$ cat config.mk
export PLATFORM = ihp-sg13g2
export DESIGN_NAME = bounce_generator
export DESIGN_NICKNAME = d
export VERILOG_FILES = /design/src/rtl/bounce_generator.sv
export SDC_FILE = /design/constraint.sdc
export NUM_CORES = 1
export LEC_CHECK = 0
export BUFFER_PORTS_ARGS = -buffer_cell sg13g2_buf_2
export CAP_MARGIN = 0
export CELL_PAD_IN_SITES_DETAIL_PLACEMENT = 1
export CELL_PAD_IN_SITES_GLOBAL_PLACEMENT = 2
export CORE_ASPECT_RATIO = 1.25
export CORE_MARGIN = 20
export CORE_UTILIZATION = 40
export DETAILED_ROUTE_END_ITERATION = 7
export PLACE_DENSITY_LB_ADDON = 0.1
export SLEW_MARGIN = 20
export SYNTH_ARGS = -nofsm -noshare
export SYNTH_HDL_FRONTEND = slang
export SYNTH_SLANG_ARGS = --single-unit
$ cat constraint.sdc
create_clock -name clk -period 1.6 [get_ports clk]
set_clock_uncertainty 0.15 [all_clocks]
set_input_delay 0.4 -clock clk [delete_from_list [all_inputs] [get_ports clk]]
set_output_delay 0.4 -clock clk [all_outputs]
set_load 0.05 [all_outputs]
$ cat src/rtl/bounce_generator.sv
// -----------------------------------------------------------------------------
// bounce_generator
//
// Emulates a bouncing mechanical contact. A start request makes bouncy_out
// chatter for a number of toggles with gaps between them, then hold the
// requested level for a settle period before a one-cycle done pulse.
// Bounce counts and gaps come from a 16-bit Galois LFSR (RANDOM=1) or are
// fixed at their maxima (RANDOM=0).
//
// Parameters
//   MAX_BOUNCES   upper bound on toggles per transition (1..255)
//   MAX_GAP_TICKS upper bound on cycles between toggles (1..255)
//   SETTLE_TICKS  cycles the target level is held before done
//   RANDOM        1: LFSR-derived bounce/gap values, 0: fixed maxima
//   SEED          LFSR reset value (0 is replaced by 16'h0001)
//
// Ports
//   clk           clock, rising edge
//   rst           asynchronous active-low reset
//   start         single-cycle transition request
//   target_level  level to settle to, sampled when start is accepted
//   bouncy_out    emulated contact output (registered)
//   busy          high from the cycle after acceptance until done
//   done          one-cycle pulse at the end of settle
//   bounce_count  toggles remaining in the current bounce phase
// -----------------------------------------------------------------------------
module bounce_generator #(
    parameter int          MAX_BOUNCES   = 16,
    parameter int          MAX_GAP_TICKS = 16,
    parameter int          SETTLE_TICKS  = 100,
    parameter int          RANDOM        = 1,
    parameter logic [15:0] SEED          = 16'hACE1
) (
    input  logic       clk,
    input  logic       rst,
    input  logic       start,
    input  logic       target_level,
    output logic       bouncy_out,
    output logic       busy,
    output logic       done,
    output logic [7:0] bounce_count
);

    // An all-zero Galois LFSR would lock up, so a zero seed is replaced.
    localparam logic [15:0] LFSR_INIT = (SEED == 16'h0000) ? 16'h0001 : SEED;
    localparam logic [15:0] LFSR_MASK = 16'hB400;

    localparam logic [7:0] MAX_B8  = 8'(MAX_BOUNCES);
    localparam logic [7:0] MAX_G8  = 8'(MAX_GAP_TICKS);
    // Settle counter is 8 bits; out-of-range settle lengths are clamped
    // rather than allowed to wrap.
    localparam logic [7:0] SETTLE8 = (SETTLE_TICKS > 255) ? 8'd255 :
                                     (SETTLE_TICKS < 1)   ? 8'd1   :
                                     8'(SETTLE_TICKS);

    typedef enum logic [1:0] {
        IDLE   = 2'd0,
        BOUNCE = 2'd1,
        SETTLE = 2'd2
    } state_t;

    state_t      state,       state_nx;
    logic [15:0] lfsr;
    logic        tgt,         tgt_nx;
    logic [7:0]  gap_cnt,     gap_nx;
    logic [7:0]  settle_cnt,  settle_nx;
    logic        bouncy_nx;
    logic        busy_nx;
    logic        done_nx;
    logic [7:0]  count_nx;

    function automatic logic [15:0] lfsr_step(input logic [15:0] v);
        return v[0] ? ((v >> 1) ^ LFSR_MASK) : (v >> 1);
    endfunction

    function automatic logic [7:0] pick_bounces(input logic [7:0] r);
        logic [7:0] n;
        if (RANDOM != 0) n = (r % MAX_B8) + 8'd1;
        else             n = MAX_B8;
        return n;
    endfunction

    function automatic logic [7:0] pick_gap(input logic [7:0] r);
        logic [7:0] g;
        if (RANDOM != 0) g = (r % MAX_G8) + 8'd1;
        else             g = MAX_G8;
        return g;
    endfunction

    // Next-state and next-output logic. Every output is a register, so this
    // block computes the values loaded on the next rising edge.
    always_comb begin
        state_nx  = state;
        tgt_nx    = tgt;
        gap_nx    = gap_cnt;
        settle_nx = settle_cnt;
        bouncy_nx = bouncy_out;
        busy_nx   = busy;
        done_nx   = 1'b0;
        count_nx  = bounce_count;

        case (state)
            IDLE: begin
                // While done is still high the request is ignored, so the
                // earliest new acceptance is the cycle after done.
                if (start && !done) begin
                    tgt_nx  = target_level;
                    busy_nx = 1'b1;
                    if (target_level == bouncy_out) begin
                        state_nx  = SETTLE;
                        settle_nx = SETTLE8;
                        count_nx  = 8'd0;
                    end else begin
                        state_nx = BOUNCE;
                        count_nx = pick_bounces(lfsr[7:0]);
                        gap_nx   = pick_gap(lfsr[15:8]);
                    end
                end
            end

            BOUNCE: begin
                if (gap_cnt > 8'd1) begin
                    gap_nx = gap_cnt - 8'd1;
                end else if (bounce_count <= 8'd1) begin
                    // Last toggle lands on the target regardless of parity.
                    bouncy_nx = tgt;
                    count_nx  = 8'd0;
                    state_nx  = SETTLE;
                    settle_nx = SETTLE8;
                end else begin
                    bouncy_nx = ~bouncy_out;
                    count_nx  = bounce_count - 8'd1;
                    gap_nx    = pick_gap(lfsr[15:8]);
                end
            end

            SETTLE: begin
                if (settle_cnt > 8'd1) begin
                    settle_nx = settle_cnt - 8'd1;
                end else begin
                    settle_nx = 8'd0;
                    state_nx  = IDLE;
                    busy_nx   = 1'b0;
                    done_nx   = 1'b1;
                end
            end

            default: begin
                state_nx = IDLE;
                busy_nx  = 1'b0;
            end
        endcase
    end

    always_ff @(posedge clk or negedge rst) begin
        if (!rst) begin
            state        <= IDLE;
            lfsr         <= LFSR_INIT;
            tgt          <= 1'b0;
            gap_cnt      <= 8'd0;
            settle_cnt   <= 8'd0;
            bouncy_out   <= 1'b0;
            busy         <= 1'b0;
            done         <= 1'b0;
            bounce_count <= 8'd0;
        end else begin
            state        <= state_nx;
            lfsr         <= lfsr_step(lfsr);
            tgt          <= tgt_nx;
            gap_cnt      <= gap_nx;
            settle_cnt   <= settle_nx;
            bouncy_out   <= bouncy_nx;
            busy         <= busy_nx;
            done         <= done_nx;
            bounce_count <= count_nx;
        end
    end

endmodule

After elaboration in Yosys (flattened, before gate mapping)
Index checks and enable logic that the tools add are counted.
Widths: inputs -> output; s select.
{"block": "totals", "ff_bits": 46, "input_bits": 4, "output_inout_bits": 11, "wordCells": 72}
{"block": "op_classes", "add_sub_neg": 5, "magnitude_cmp": 3, "eq_ne": 10, "muxes": 29, "n_bitwise": 4, "n_reduce_logical": 12}
{"op": "$mux 8", "n": 12}
{"op": "$pmux 8 s2", "n": 2}
{"op": "$pmux 8 s3", "n": 1}
{"op": "$sub 8x1->8 const B", "n": 3}
{"op": "$gt 8x1->1 const B", "n": 2}
{"op": "$mux 16", "n": 1}
{"op": "$ne 2x2->1 const B", "n": 6}
{"op": "$add 4x1->5 const B", "n": 2}
{"op": "$mux 2", "n": 5}
{"op": "$le 8x1->1 const B", "n": 1}
{"op": "$reduce_and 4->1", "n": 2}
{"op": "$pmux 2 s3", "n": 1}
{"op": "$reduce_and 3->1", "n": 2}
{"op": "$mux 1", "n": 5}
{"op": "$mux 5", "n": 1}
{"op": "$reduce_and 5->1", "n": 1}
{"op": "$not 3->4", "n": 1}
{"op": "$reduce_and 2->1", "n": 2}
{"op": "$ne 3x3->1 const B", "n": 1}
{"op": "$not 1->1", "n": 3}
{"op": "$pmux 1 s3", "n": 1}
{"op": "$reduce_bool 3->1", "n": 1}
{"op": "$eq 2x1->1 const B", "n": 1}
{"op": "$eq 2x2->1 const B", "n": 1}
{"op": "5 further kinds", "n": 5}

Logic depth before layout (Yosys ltp)
Gate-level depths: netlist of the first run.
{"block": "depth", "depth_word": 4, "mapped_depth": 6, "depth_no_buf": 5}

Worst setup path before layout of the first run
No wires, ideal clock.
{"block": "synth_path", "kind": "flip-flop to flip-flop", "startpoint": "register bounce_count[1]", "endpoint": "register settle_cnt[2]", "setup_ns": 0.119, "t_arrival_ns": 1.288, "required_time_ns": 1.331, "path_slack_ns": 0.043, "path_stages_with_launch": 7, "path_buffers": 1, "period_less_slack_ns": 1.557, "cell_sequence": "dfrbpq_1 nor4_2 nand4_1 a221oi_1 buf_2 nand3b_1 a21o_1"}
{"block": "synth_between", "elab_chain_cells": 3}
{"element": "start, declared", "line": "41", "text": "output logic [7:0] bounce_count"}
{"element": "start signal, assigned", "line": "175", "text": "bounce_count <= count_nx;"}
{"element": "$le 8x1->1", "line": "124", "text": "end else if (bounce_count <= 8'd1) begin"}
{"element": "$ne 2x2->1 (no line)"}
{"element": "$reduce_and 5->1 (no line)"}
{"element": "end signal, assigned", "line": "171", "text": "settle_cnt <= settle_nx;"}
{"element": "end, declared", "line": "66", "text": "logic [7:0] settle_cnt, settle_nx;"}
Every way passes these cells.
A chain may end at the register's enable or synchronous reset.

Final worst setup path of the first run
{"block": "layout_path", "startpoint": "register gap_cnt[2]", "endpoint": "register bounce_count[1]"}
{"block": "layout_between", "elab_chain_cells": 3}
{"element": "start, declared", "line": "65", "text": "logic [7:0] gap_cnt, gap_nx;"}
{"element": "start signal, assigned", "line": "170", "text": "gap_cnt <= gap_nx;"}
{"element": "$gt 8x1->1", "line": "122", "text": "if (gap_cnt > 8'd1) begin"}
{"element": "$ne 2x2->1 (no line)"}
{"element": "$reduce_and 3->1 (no line)"}
Every way passes these cells.

==> impl_results.md, run 1 <==
* RSZ-0062 raised after global routing: no
* Routed WL per cell at 26.2 um
* Post-DR vias/cell at 6.27
* Critical-path top delay cell: nor4_2
* Prevailing post-synth register cell: dfrbpq_1
* Yosys reg bits at 46
* Final HPWL DP at between 5000 and 6000 um
* Max-slew headroom at between 80 and 90%
* WL Metal2 at 4320 um
* Pleak at between 300 and 400 nW
* Clk buf depth at 2
* Status: completed
* Syn_nets at approximately 230
* Post-CTS Resized at 0
* Critical path class: reg -> reg
* Clk Tree Root Cell: buf_4
* I/O pin count at 15
* Hold Crit Start: lfsr[4]
* Startpoint Class: flip-flop
* Worst setup path start: gap_cnt[2]
* Chip height at between 150 and 200 um
* Reg-to-reg setup timing slack at around 0.15 ns
* Post-synthesis cell count at approximately 230
* Post-Route Utilization at 46.7%
* Worst path required time at roughly 1.6 ns
* Family with the most delay on the worst path: simple AND/OR/NAND/NOR gates
* Post-route setup slack at ~0.15 ns
* Post-Place Cells at about 260
* Top post-synthesis cells by count: 46 x dfrbpq_1, 29 x o21ai_1, 20 x inv_1, 15 x a21oi_1, 15 x nor2_1
* RD Place Congestion at roughly 0.46
* Tcrit/Tclk final at between 90% and 100%
* Skew-Pair Late Insertion Delay at around 0.23 ns
* # diodes at 0
* Tap cells at 0
* Critical register-to-register path startpoint: gap_cnt[2]
* Crit-path max FO at 6
* GRT Total Usage at 5.36%
* Slew Limit Fails at 0
* Htree depth at 3
* Antenna violations before repair at 0
* Worst slack at placement at around 0.03 ns
* Max-fanout violation count at 0
* Peak VDD IR at 6.30 mV
* PortBufs at 14
* Worst-path clk slew at approximately 0.05 ns
* Syn_area_per_cell at 17.5 um^2
* # setup viols final at 0
* Crit end category: flip-flop
* Drt initial violations at 59
* Reg2reg path depth at 7
* Top-count cell post-synth: dfrbpq_1
* Final nets at around 280
* DR DRC count at 0
* First-pass GRT wire length at approximately 12000 um
* Vias in the first global route at roughly 1800
* Number of distinct library cells after synthesis at 27
* Crit path DAT at between 1 and 1.5 ns
* Max_cap viols at 0
* Register area share after synthesis at around 57%
* Largest cells by area after synthesis: dfrbpq_1 57%, o21ai_1 6.6%, a21oi_1 3.4%
* GR Overflow Total at 0
* Final ANT Viol Nets at 0
* WL final at a little over 7000 um
* Critical path cell sequence: nor4_2 > buf_1 > and3_1 > o21ai_1 > buf_1 > a21o_1 > a21o_1
* Highest cell delay on the worst timing path at between 0.2 and 0.25 ns
* Total number of yosys warnings at 1
* Vias at 1713
* DR WL Metal3 at between 2000 and 3000 um
* CP bufs+invs at 2
* DIE WIDTH at 129 um
* Pre-Repair DR Iteration Count at 4
* PwrDens at 852 mW/mm^2
* TritonCTS Buffers at 9
* Metal4 routed WL at a little under 50 um
* Reg-to-Reg End: bounce_count[1]
* Hold Path Class: reg -> reg
* Synth top area share at between 50% and 60%
* Post-CTS Hold Fix Bufs at 0
* Post-synth top area cell: dfrbpq_1
* Area grow syn2layout at 10.6%
* Final min period at approximately 1.5 ns
* # rows at 28
* Core ar. at 0.00940 mm^2
* Fin cells at around 270
* Crit path depth at 7
* Hold Violations, Final at 0
* Largest net degree at the start of global routing at 9
* Synthesized area at 0.00396 mm^2
* Starting density of the core at approximately 42%
* Clk sinks at between 40 and 50
* Layout cell share with drive strength beyond 1 at between 10 and 15%
* CTS tree: done
* Setup TNS at 0 ns
* Worst Max-Slew Pin Slew at a little over 0.3 ns
* Die Area at between 0.015 and 0.02 mm^2
* Setup crit end: bounce_count[1]
* Setup bufs post-CTS at 0
* FMAX at 689 MHz
## layout by cell type, fill, tap and decap left out, drive strengths merged
| cell type | instances |
|---|---|
| and2 | 6 |
| nor2b | 11 |
| nand2b | 11 |
| nor4 | 4 |
| a221oi | 4 |
| nand3 | 4 |
| and3 | 4 |
| a21oi | 16 |
| buf | 50 |
| xor2 | 2 |
| dfrbpq | 46 |
| a21o | 8 |
| xnor2 | 6 |
| a22oi | 7 |
| or2 | 2 |
| nand2 | 10 |
| nor2 | 15 |
| inv | 22 |
| mux2 | 2 |
| nor3 | 9 |
| nand3b | 3 |
| nand4 | 2 |
| o21ai | 29 |
## cell type report
cell class / count / area [um^2]
clock buffers: 9 / 131
flip-flops and latches: 46 / 2250
fillers: 641 / 5010
repair buffers: 41 / 325
inverters: 20 / 109
clock inverters: 2 / 10.9
multi-input cells: 155 / 1560
## how the worst min path moves through the flow
stage	end	slack, ns	cells past startpoint
finish	lfsr[3]	0.05	0
global route	lfsr[3]	0.06	0
CTS	lfsr[3]	0.05	0
detailed placement	lfsr[3]	0.04	0
global placement	lfsr[5]	0.03	0
floorplan	lfsr[3]	0.03	0
## layer usage
metal	vias up	share of wire [%]	track usage, %
Metal1	915	-	-
Metal2	786	60	14.2
Metal3	12	39	7.77
Metal4	0	0.69	0
Metal5	-	0	0
## power by group
part	internal, mW	switching [mW]
Clock	0.211	0.251
Sequential	1.88	0.154
Combinational	0.464	0.776
Total	2.56	1.18
## through the flow
stage               instance area, um^2  power, mW  hold WS (ns)
floorplan                          3960       2.89        0.0336
global placement                   4240       3.26        0.0348
detailed placement                 4240       3.30        0.0368
CTS                                4390       3.76        0.0549
global route                       4390       3.97        0.0566
finish                             4390       3.74        0.0521
## logic make-up after synthesis
| family | after synthesis | synth area share [%] |
|---|---|---|
| buf+inv | 26 | 3.89 |
| mux | 2 | 0.915 |
| xor+xnor | 8 | 2.93 |
| flops | 46 | 56.8 |
| simple gates | 81 | 19.0 |
| compound gates | 64 | 16.4 |
## flip-flops by register name, indices dropped and copies added (netlist names)
signal        cells
gap_cnt           8
bounce_count      8
done              1
lfsr             16
bouncy_out        1
settle_cnt        8
state             2
busy              1
tgt               1
Note: power is estimated with default switching activity, not from simulation.
==> run 2: changes to the inputs <==
--- a/config.mk
+++ b/config.mk
@@ -11,6 +11,7 @@
 export CELL_PAD_IN_SITES_GLOBAL_PLACEMENT = 2
 export CORE_ASPECT_RATIO = 1.25
-export CORE_MARGIN = 20
+export CORE_MARGIN = 22
 export CORE_UTILIZATION = 40
+export CTS_CLUSTER_DIAMETER = 80
 export DETAILED_ROUTE_END_ITERATION = 7
 export PLACE_DENSITY_LB_ADDON = 0.1
==> constraint.sdc (replaced) <==
create_clock -name clk -period 1.6 [get_ports clk]
set_clock_uncertainty 0.15 [all_clocks]
set_input_delay 0.32 -clock clk [delete_from_list [all_inputs] [get_ports clk]]
set_output_delay 0.32 -clock clk [all_outputs]
set_load 0.05 [all_outputs]
==> impl_results.md, run 2 (synthesis results as in run 1) <==
* WHS at ~0.051 ns
* Family with the most delay on the worst path: simple AND/OR/NAND/NOR gates
* Total power at 3.76 mW
* Largest net degree at the start of global routing at 9
* Peak VDD IR at around 10 mV
* CTS tree: done
* Final nets at approximately 280
* Most common cell after layout, fill and taps aside: dfrbpq_1
* TritonCTS Buffers at 9
* Reg-to-reg setup timing slack at 0.11 ns
* Startpoint Class: flip-flop
* Hold Violations, Final at 0
* Critical register-to-register path startpoint: gap_cnt[3]
* Tcrit/Tclk final at between 90 and 100%
* Max-fanout violation count at 0
* First-pass GRT wire length at 11800 um
* GRT Total Usage at 5.14%
* Worst path required time at between 1.5 and 2 ns
* Hold Crit Start: lfsr[6]
* Critical-path top delay cell: nor4_2
* Status: completed
* Antenna violations before repair at 0
* Crit-path max FO at 8
* Clk buf depth at 2
* Max reg flops at 16
* PwrDens at between 800 and 900 mW/mm^2
* Worst Max-Slew Pin Slew at 0.360 ns
* WHS Path Cells at 0
* Starting density of the core at 40.7%
* Max-slew headroom at between 80% and 90%
* Worst path most repeated cell: buf_1
* Worst setup path start: gap_cnt[3]
* Most frequent cells in the layout: 46 x dfrbpq_1, 29 x o21ai_1, 25 x buf_1, 22 x inv_1, 18 x buf_2
* Die Area at approximately 0.021 mm^2
* Clk Tree Root Cell: buf_4
* Critical path class: reg -> reg
* Reg2reg path depth at 7
* Area grow syn2layout at 11.1%
* Skew-Pair Late Insertion Delay at around 0.23 ns
* Fillcell total at roughly 680
* RD Place Congestion at 0.466
* Layout cell share with drive strength beyond 1 at 11.3%
* PortBufs at 14
* Tap cells at 0
* # diodes at 0
* Hold Path Class: reg -> reg
* Crit path DAT at 1.45 ns
* Vias at ~1700
* Worst-path clk slew at approximately 0.04 ns
* Post-DR vias/cell at 6.35
* Final min period at roughly 1.5 ns
* # setup viols final at 0
* Worst hold endpoint: lfsr[5]
* # rows at 29
* GR Overflow Total at 0
* Final HPWL DP at ~5500 um
* Highest cell delay on the worst timing path at 0.23 ns
* FMAX at roughly 670 MHz
* Chip height at between 150 and 200 um
* DIE WIDTH at around 130 um
* Final ANT Viol Nets at 0
* Vias in the first global route at about 1900
* Routed WL per cell at ~26 um
* Critical path cell sequence: nor4_2 > nand4_1 > buf_1 > buf_1 > a21oi_2 > inv_1 > a22oi_1
* Max_cap viols at 0
* Htree depth at 3
* Reg-to-Reg End: gap_cnt[6]
* Pleak at between 300 and 400 nW
* Largest Register: lfsr
* Drt initial violations at 76
* Clk sinks at 46
* Core ar. at around 0.0097 mm^2
* WL final at between 7000 and 8000 um
* Crit end category: flip-flop
* DR DRC count at 0
* CP bufs+invs at 3
* I/O pin count at 15
* Pre-Repair DR Iteration Count at 4
* Slew Limit Fails at 0
## run 2: metal layers
metal   wire (um)  vias up  track usage (%)
Metal1          -      921                -
Metal2       4390      810             14.7
Metal3       2780       14             6.87
Metal4         42        0                0
Metal5          0        -                0
## run 2: per-stage QoR
stage                     util [%]  instances  TNS (ns)  cell area [um^2]  setup WS (ns)
after floorplan                  -        227         0              3960         0.0434
after global placement        43.6        262         0              4250          0.132
after detailed placement      43.6        262         0              4250         0.0736
after CTS                     45.1        273         0              4390         0.0927
after global routing          45.3        275   -0.0231              4410        -0.0184
final                         45.3        275         0              4410          0.110
## run 2: cell type report
cell class	instances	area, um^2	area share, %
Multi-Input combinational cell	155	1560	35.3
Timing Repair Buffer	43	345	7.83
Clock buffer	9	131	2.97
Clock inverter	2	10.9	0.247
Sequential cell	46	2250	51.2
Inverter	20	109	2.47
## run 2: worst max path at each step
stage	end	slack, ns	depth (start not counted)
2_1_floorplan	settle_cnt[2]	0.04	6
5_1_grt	gap_cnt[6]	-0.02	7
3_3_place_gp	gap_cnt[4]	0.13	6
6_report	gap_cnt[6]	0.11	7
4_1_cts	settle_cnt[5]	0.09	7
3_5_place_dp	gap_cnt[0]	0.07	5
## run 2: power by group
group	total, mW	internal (mW)	switching (mW)
logic	1.26	0.473	0.789
registers	2.03	1.88	0.152
clock network	0.460	0.210	0.250
## run 2: repair_timing
action	4_1_cts	5_1_grt
hold buffers	0	0
setup buffers	0	2
endpoints found under the setup margin	0	2
gates resized for setup	0	1
==> run 3: changes to the inputs <==
==> constraint.sdc (replaced) <==
create_clock -name clk -period 1.6 [get_ports clk]
set_clock_uncertainty 0.15 [all_clocks]
set_input_delay 0.16 -clock clk [delete_from_list [all_inputs] [get_ports clk]]
set_output_delay 0.16 -clock clk [all_outputs]
set_load 0.05 [all_outputs]
==> impl_results.md, run 3 (synthesis results as in run 1) <==
* I/O pin count at 15
* Post-Route Utilization at a little under half
* Metal4 routed WL at 114 um
* Tcrit/Tclk final at between 90% and 100%
* Core ar. at 0.00973 mm^2
* Max-fanout violation count at 0
* Critical-path top delay cell: dfrbpq_1
* Crit path DAT at between 1 and 1.5 ns
* TritonCTS Buffers at 9
* GRT Total Usage at under 10%
* Clk sinks at between 40 and 50
* FMAX at between 600 and 700 MHz
* Htree depth at 3
* Pleak at between 300 and 400 nW
* PwrDens at approximately 850 mW/mm^2
* Clk buf depth at 2
* Drt initial violations at between 80 and 90
* Routed WL per cell at 26.2 um
* Startpoint Class: flip-flop
* Final min period at around 1.5 ns
* WL Metal2 at around 4400 um
* Critical path cell sequence: nor4_2 > nand4_1 > buf_1 > buf_1 > a21oi_2 > buf_1 > o21ai_1 > nand2b_1
* Skew-Pair Late Insertion Delay at 0.23 ns
* Final HPWL DP at approximately 5400 um
* Starting density of the core at around 41%
* Slew Limit Fails at 0
* Max_cap viols at 0
* DR DRC count at 0
* Peak VDD IR at a little over 8 mV
* Worst path most repeated cell: buf_1
* Largest net degree at the start of global routing at 9
* # setup viols final at 0
* Die Area at between 0.02 and 0.025 mm^2
* Post-DR vias/cell at approximately 6.4
* Crit-path max FO at 8
* DR WL Metal3 at between 2000 and 3000 um
* Layout cell share with drive strength beyond 1 at a little under an eighth
* Chip height at 155 um
* RSZ-0062 raised after global routing: no
* Most common cell after layout, fill and taps aside: dfrbpq_1
* Largest Register: lfsr
* CTS tree: done
* First-pass GRT wire length at between 10000 and 15000 um
* Area grow syn2layout at 12.3%
* Most frequent cells in the layout: 46 x dfrbpq_1, 29 x o21ai_1, 27 x buf_1, 22 x inv_1, 16 x buf_2
* Pre-Repair DR Iteration Count at 4
* # rows at 29
* Highest cell delay on the worst timing path at about 0.21 ns
* Vias in the first global route at around 1800
* Antenna violations before repair at 0
* Critical path class: reg -> reg
* WL final at between 7000 and 8000 um
* DIE WIDTH at 133 um
* Vias at roughly 1800
* Worst path required time at 1.56 ns
* RD Place Congestion at ~0.47
* Final ANT Viol Nets at 0
* Max reg flops at 16
* Crit end category: flip-flop
* Tap cells at 0
* Worst Max-Slew Pin Slew at around 0.31 ns
* # diodes at 0
* Final nets at ~280
* Max-slew headroom at between 80% and 90%
* Status: completed
* Family with the most delay on the worst path: simple AND/OR/NAND/NOR gates
* Setup TNS at 0 ns
* PortBufs at 14
* GR Overflow Total at 0
* Hold Violations, Final at 0
* Worst-path clk slew at ~0.05 ns
* CP bufs+invs at 3
* Clk Tree Root Cell: buf_4
* Hold Path Class: in -> async
==> run 3: changes by cell type in the layout (fill, tap and decap cells not counted) <==
cell / delta
nor4_1: -1
nor3_1: -1
buf_1: +2
nor4_2: +1
nor3_2: +1
buf_2: -2
dlygate4sd3_1: +1
buf_4: +1
==> run 3: layout make-up <==
class | count | area, um^2
fillers | 673 | 5280
flip-flops and latches | 46 | 2250
multi-input cells | 155 | 1570
repair buffers | 45 | 372
clock buffers | 9 | 131
inverters | 20 | 109
clock inverters | 2 | 10.9
==> run 3: metal layers <==
metal	global-route usage, %	up-vias	share of wire, %
Metal1	-	920	-
Metal2	14.1	821	60
Metal3	6.89	32	38
Metal4	0	0	1.6
Metal5	0	-	0
==> run 3: final timing paths <==
path,from,endpoint,slack [ns],cells past startpoint
min in group clk,lfsr[6],lfsr[5],0.05,0
max in group asynchronous,rst,state[0],0.83,3
max reg2reg,bounce_count[5],gap_cnt[1],0.15,8
max,bounce_count[5],gap_cnt[1],0.15,8
min,rst,settle_cnt[0],0.03,1
min reg2reg,lfsr[6],lfsr[5],0.05,0
==> run 3: what timing repair did <==
action	4_1_cts	5_1_grt
hold buffers	1	0
hold endpoints to repair	1	0
setup buffers	0	6
resized for setup	0	3
endpoints found under the setup margin	0	6
==> run 3: power breakdown <==
group | switching [mW] | internal [mW]
logic | 0.795 | 0.483
clock network | 0.255 | 0.211
registers | 0.153 | 1.88
==> run 3: metrics by stage <==
step	std cells	setup WS (ns)	total power [mW]	hold slack, ns	instance area [um^2]
6_report	277	0.146	3.78	0.0319	4450
5_1_grt	277	0.00212	3.99	0.0329	4450
4_1_cts	271	0.0605	3.76	0.0380	4390
3_5_place_dp	259	0.0921	3.29	0.0371	4230
3_3_place_gp	259	0.133	3.24	0.0362	4230
2_1_floorplan	227	0.0434	2.89	0.0336	3960
==> run 3: worst register-to-register path, stage by stage, from the launching register on <==
cell and delay (ns):
dfrbpq_1 0.21, nor4_2 0.19, nand4_1 0.18, buf_1 0.10, buf_1 0.08, a21oi_2 0.18, buf_1 0.13, o21ai_1 0.08
nand2b_1 0.05
